`config.mk`:
```
export PLATFORM = ihp-sg13g2
export DESIGN_NAME = wb_stage_regfile
export DESIGN_NICKNAME = d
export VERILOG_FILES = /design/src/rtl/mips_pkg.sv /design/src/rtl/regfile_2r1w.sv /design/src/rtl/wb_stage_regfile.sv
export SDC_FILE = /design/constraint.sdc
export NUM_CORES = 2
export LEC_CHECK = 0
export BUFFER_PORTS_ARGS = -buffer_cell sg13g2_buf_4
export CORE_MARGIN = 35
export CORE_UTILIZATION = 55
export DETAILED_ROUTE_END_ITERATION = 8
export HOLD_SLACK_MARGIN = 0.03
export PLACE_DENSITY = 0.74
export SLEW_MARGIN = 20
export SYNTH_ARGS = -nofsm -noshare
export SYNTH_HDL_FRONTEND = slang
export SYNTH_HIERARCHICAL = 1
export SYNTH_SLANG_ARGS = --single-unit
```
`constraint.sdc`:
```
create_clock -name clk -period 22.3 [get_ports clk]
set_input_delay 3.345 -clock clk [delete_from_list [all_inputs] [get_ports clk]]
set_output_delay 3.345 -clock clk [all_outputs]
set_load 0.02 [all_outputs]
```
`src/rtl/mips_pkg.sv`:
```
// mips_pkg: definitions shared by the MEM/WB boundary, the write-back stage,
// and the EX forwarding unit.
//   DATA_W / ADDR_W   : default datapath and register-index widths
//   WB_REGWRITE_BIT   : bit of the 2-bit MEM/WB control word that enables the write
//   WB_MEMTOREG_BIT   : bit that selects load data over the ALU result
//   REG_ZERO          : index of the hardwired-zero register
package mips_pkg;

  localparam int DATA_W = 32;
  localparam int ADDR_W = 5;

  localparam int WB_REGWRITE_BIT = 1;
  localparam int WB_MEMTOREG_BIT = 0;

  localparam logic [ADDR_W-1:0] REG_ZERO = 5'd0;

  // Write-back data select: load data when MemtoReg is set, otherwise ALU result.
  function automatic logic [DATA_W-1:0] wb_select(input logic            mem_to_reg,
                                                  input logic [DATA_W-1:0] load_data,
                                                  input logic [DATA_W-1:0] alu_data);
    return mem_to_reg ? load_data : alu_data;
  endfunction

endpackage

```
`src/rtl/regfile_2r1w.sv`:
```
// regfile_2r1w: 2-read / 1-write register file with hardwired-zero entry 0.
//   clk, reset         : rising-edge clock, asynchronous active-high clear
//   we, waddr, wdata   : synchronous write port (writes to index 0 are dropped)
//   raddr_a, raddr_b   : combinational read indices
//   rdata_a, rdata_b   : array contents (no bypass); index 0 always reads 0
module regfile_2r1w
  import mips_pkg::*;
#(
  parameter int DATA_W   = mips_pkg::DATA_W,
  parameter int ADDR_W   = mips_pkg::ADDR_W,
  parameter int NUM_REGS = 2 ** ADDR_W
) (
  input  logic              clk,
  input  logic              reset,
  input  logic              we,
  input  logic [ADDR_W-1:0] waddr,
  input  logic [DATA_W-1:0] wdata,
  input  logic [ADDR_W-1:0] raddr_a,
  input  logic [ADDR_W-1:0] raddr_b,
  output logic [DATA_W-1:0] rdata_a,
  output logic [DATA_W-1:0] rdata_b
);

  logic [DATA_W-1:0] regs [NUM_REGS];

  always_ff @(posedge clk or posedge reset) begin
    if (reset) begin
      for (int i = 0; i < NUM_REGS; i++) begin
        regs[i] <= '0;
      end
    end else if (we && (waddr != REG_ZERO)) begin
      regs[waddr] <= wdata;
    end
  end

  // Entry 0 is never written, but mask it anyway so $zero reads 0 by construction.
  always_comb begin
    rdata_a = (raddr_a == REG_ZERO) ? '0 : regs[raddr_a];
    rdata_b = (raddr_b == REG_ZERO) ? '0 : regs[raddr_b];
  end

endmodule

```
`src/rtl/wb_stage_regfile.sv`:
```
// wb_stage_regfile: write-back stage of the MEM/WB boundary plus register file.
//   clk, reset                  : rising-edge clock, asynchronous active-high reset
//   wb_ctrl                     : [1]=RegWrite, [0]=MemtoReg
//   read_data, alu_result       : MEM/WB load data and ALU result
//   wb_dest                     : MEM/WB destination register index
//   rs_addr, rt_addr            : ID-stage read indices
//   rs_data, rt_data            : read data with same-cycle write bypass
//   fwd_valid/fwd_dest/fwd_data : WB forwarding tap for the EX forwarding unit
//   commit_count                : number of committed register writes (wraps)
module wb_stage_regfile
  import mips_pkg::*;
#(
  parameter int DATA_W   = mips_pkg::DATA_W,
  parameter int ADDR_W   = mips_pkg::ADDR_W,
  parameter int NUM_REGS = 2 ** ADDR_W,
  parameter int CNT_W    = 32
) (
  input  logic              clk,
  input  logic              reset,
  input  logic [1:0]        wb_ctrl,
  input  logic [DATA_W-1:0] read_data,
  input  logic [DATA_W-1:0] alu_result,
  input  logic [ADDR_W-1:0] wb_dest,
  input  logic [ADDR_W-1:0] rs_addr,
  input  logic [ADDR_W-1:0] rt_addr,
  output logic [DATA_W-1:0] rs_data,
  output logic [DATA_W-1:0] rt_data,
  output logic              fwd_valid,
  output logic [ADDR_W-1:0] fwd_dest,
  output logic [DATA_W-1:0] fwd_data,
  output logic [CNT_W-1:0]  commit_count
);

  logic [DATA_W-1:0] wr_data;
  logic              wr_en;
  logic [DATA_W-1:0] raw_a;
  logic [DATA_W-1:0] raw_b;

  assign wr_data = wb_select(wb_ctrl[WB_MEMTOREG_BIT], read_data, alu_result);

  // Reset gates the write so neither the bypass nor the forwarding tap can
  // leak a value while the file is being cleared.
  assign wr_en = !reset && wb_ctrl[WB_REGWRITE_BIT] && (wb_dest != REG_ZERO);

  regfile_2r1w #(
    .DATA_W   (DATA_W),
    .ADDR_W   (ADDR_W),
    .NUM_REGS (NUM_REGS)
  ) u_regfile (
    .clk     (clk),
    .reset   (reset),
    .we      (wr_en),
    .waddr   (wb_dest),
    .wdata   (wr_data),
    .raddr_a (rs_addr),
    .raddr_b (rt_addr),
    .rdata_a (raw_a),
    .rdata_b (raw_b)
  );

  // Bypass: the write landing at this edge is already visible on the read
  // ports. wr_en excludes $zero, so index 0 falls through to the masked read.
  always_comb begin
    rs_data = (wr_en && (rs_addr == wb_dest)) ? wr_data : raw_a;
    rt_data = (wr_en && (rt_addr == wb_dest)) ? wr_data : raw_b;
  end

  assign fwd_valid = wr_en;
  assign fwd_dest  = wb_dest;
  assign fwd_data  = reset ? '0 : wr_data;

  // Wraps silently at 2**CNT_W.
  always_ff @(posedge clk or posedge reset) begin
    if (reset) begin
      commit_count <= '0;
    end else if (wr_en) begin
      commit_count <= commit_count + 1'b1;
    end
  end

endmodule

```
==> results.py <==
metrics = {
    "status": {
        "status": "finished, violations left",
        "violations": "fanout limit",
    },
    "power": {
        "p_leak_nw": 5670,
        "total_power_w": 0.00529,
        "p_comb_share_pct": 11.6,
        "p_sw_w": 0.000979,
        "pwr-share-seq_pct": 55.4,
        "p_int_w": 0.00430,
        "swShare_pct": 18.5,
        "clkPwrFrac_pct": 32.9,
        "powerDensity_nw_per_um2": 45.8,
        "max-vdd-ir-drop_uv": 903,
    },
    "drt": {
        "drc": 0,
        "vias": 40300,
        "viasPerCell": 8.15,
        "totalWireLength_um": 261000,
        "avgRoutedWirePerCell_um": 52.8,
        "first_pass_iters": 7,
        "first_iter_violations": 3091,
        "ant_nets": 0,
    },
    "worst_setup_path": {
        "cp_num_buf_inv": 11,
        "slowest_delay_ps": 360,
        "r2r_setup_slack_ps": 20740,
        "r2r_end": "commit_count[17]",
        "path_cells": "buf_4 > buf_1 > buf_1 > buf_1 > buf_1 > buf_1 > buf_1 > buf_1 > buf_1 > buf_1 > mux2_1 > a221oi_1 > o21ai_1 > a221oi_1 > a21oi_1 > nor2_1 > a21oi_1 > buf_4",
        "cp-start-kind": "input pin",
        "setup.worst_path.class": "in2out",
        "cp.arrival_ps": 7230,
        "crit_path_max_fanout": 8,
        "cp_num_cells": 18,
        "rr_startpoint": "commit_count[3]",
        "worst_path_most_repeated_cell": "buf_1",
        "worstRegToRegCells": 5,
        "required_ps": 18950,
        "critPathTopFamily": "buffers and inverters",
        "end_kind": "primary output",
        "crit_slowest_cell": "buf_1",
    },
    "layout": {
        "post_route_cells_drive_above_1_share_pct": 8.41,
        "fill_cells": 8708,
        "layout.cells.non_filler": 4947,
        "diodes": 0,
        "fin_util_pct": 60.3,
        "layout.nets": 5032,
        "area_growth_pct": 7.97,
    },
    "synthesis": {
        "synthFlopType": "dfrbpq_1",
        "yosysWarnings": 4,
        "synth_area_leaders": "dfrbpq_1 (47%), mux2_1 (20%), mux4_1 (15%)",
        "yosysMostFrequentCell": "mux2_1",
        "ys_types": 38,
        "synth_area_sq_um": 107000,
        "avgSynthCellArea_sq_um": 24.7,
        "synthTopCellsByCount": "mux2_1 (1180), dfrbpq_1 (1024), mux4_1 (430)",
        "ys_ff_latch": 1024,
        "netlist.area_leader.share_pct": 46.9,
        "synth_nets": 4407,
        "syn-instance-count": 4324,
        "synth.yosys.seq_area_share_pct": 46.9,
        "synth_area_leader_cell": "dfrbpq_1",
    },
    "cts": {
        "cts_resized": 0,
        "clkSlewWorstSetupHoldPaths_ps": 20,
        "cts_root_buffer": "buf_16",
        "cts_setup_buffers": 0,
        "clockBufferDepth": 4,
        "worstSkewPairLatency_ps": 410,
        "postCtsHoldBufs": 0,
        "cts_max_level": 5,
        "cts_tree": "built",
        "clock-sinks": 1024,
        "cts_buffers": 177,
    },
    "global_routing": {
        "grt_usage_pct": 12.6,
        "grt_overflow": 0,
        "antenna_found_initial": 0,
        "grt_max_degree": 17,
        "grt_pass1_wl_um": 368000,
        "grt_pass1_vias": 40900,
    },
    "timing": {
        "setup_violations": 0,
        "fin_skew_ps": 7.77,
        "final.setup.tns_ps": 0,
        "slew_headroom_pct": 45.5,
        "hold_violations": 0,
        "drv_fanout": 1,
        "worst_slew_pin_slew_ps": 1370,
        "rsz0062_at_grt": "no",
        "fmax_mhz": 94.5,
        "fin_crit_ps": 10580,
        "slew_viol_final": 0,
        "min_period_over_period_pct": 47.4,
    },
    "placement": {
        "dp_hpwl_um": 193000,
        "io_buffers": 216,
        "dpl.cell_count": 4770,
        "gp_congestion": 0.578,
    },
    "hold_path": {
        "hold_class": "reg2reg",
        "holdPathEnd": "commit_count[31]",
        "min_from": "commit_count[31]",
        "whs_path_depth": 1,
    },
    "floorplanning": {
        "die-width_um": 511,
        "rows": 115,
        "io-pin-count": 217,
        "n_tap_cell": 0,
        "fp.dieH_um": 511,
        "design.core.area_sq_um": 192000,
        "start_util_pct": 55.9,
        "dieArea_sq_um": 261000,
    },
    "flow_run": {
        "cap_viol_max_count": 0,
    },
}
registers in the layout, summed over array words and instances, names as in the netlist:
name            flops
u_regfile/regs    992
commit_count       32
stage by stage:
stage | hold WS [ps] | cell area (sq um) | setup slack [ps]
final | 285 | 116000 | 11720
after global routing | 299 | 116000 | 11600
after CTS | 288 | 116000 | 11820
after detailed placement | 278 | 107000 | 11830
after global placement | 273 | 107000 | 11840
after floorplan | 306 | 107000 | 2140
worst max path at each step:
stage / from / endpoint / slack, ps
2_1_floorplan: reset / u_regfile/regs[0] / 2140
3_5_place_dp: rs_addr[0] / rs_data[12] / 11830
6_report: rs_addr[0] / rs_data[12] / 11720
5_1_grt: rs_addr[0] / rs_data[12] / 11600
4_1_cts: rs_addr[0] / rs_data[12] / 11820
3_3_place_gp: rs_addr[0] / rs_data[12] / 11840
power by group through the flow:
| stage | registers (W) | clock network [W] | logic, W |
|---|---|---|---|
| 2_1_floorplan | 0.00304 | 0 | 0.000473 |
| 3_3_place_gp | 0.00294 | 0 | 0.000594 |
| 3_5_place_dp | 0.00294 | 0 | 0.000603 |
| 4_1_cts | 0.00292 | 0.00173 | 0.000607 |
| 5_1_grt | 0.00295 | 0.00180 | 0.000651 |
| 6_report | 0.00293 | 0.00174 | 0.000616 |
cells by family after synthesis:
family          count (synthesis)  share of synthesized area [%]
xor+xnor                       42                          0.570
simple gates                  591                           4.70
buf+inv                       572                           7.82
flops                        1024                           46.9
mux                          1610                           35.3
compound gates                485                           4.70
per-layer routing:
layer	vias up	global-route usage (%)	routed length, um
Metal1	18700	-	-
Metal2	20000	27.6	119000
Metal3	1574	22.7	130000
Metal4	56	0.364	11900
Metal5	-	0.0156	603
final cells by class:
cell class	count	area, sq um	share of cell area (%)
multi-input cells	2728	48500	42.0
flip-flops and latches	1024	50200	43.4
clock buffers	177	8030	6.95
repair buffers	967	8590	7.43
inverters	51	281	0.243
cell usage in the layout (no fill, tap or decap), types with 2 or more instances in the layout:
cell type	instances
inv_1	49
o21ai_1	175
or4_1	2
and3_1	2
a22oi_1	72
a221oi_1	91
or2_1	3
nor4_2	2
dfrbpq_1	1024
xnor2_1	27
inv_2	2
buf_4	216
nand3_1	45
nand3b_1	4
mux2_1	1180
buf_1	751
nor2_2	8
nor3_1	12
nor2b_1	65
nor2b_2	3
and4_1	2
and2_1	8
nand2_1	152
nor4_1	6
xor2_1	15
nand2_2	4
a21oi_1	146
nand2b_1	123
nor3_2	2
mux4_1	430
buf_16	177
nand4_1	21
nor2_1	125
No activity file was read; power rests on OpenSTA's default activity.
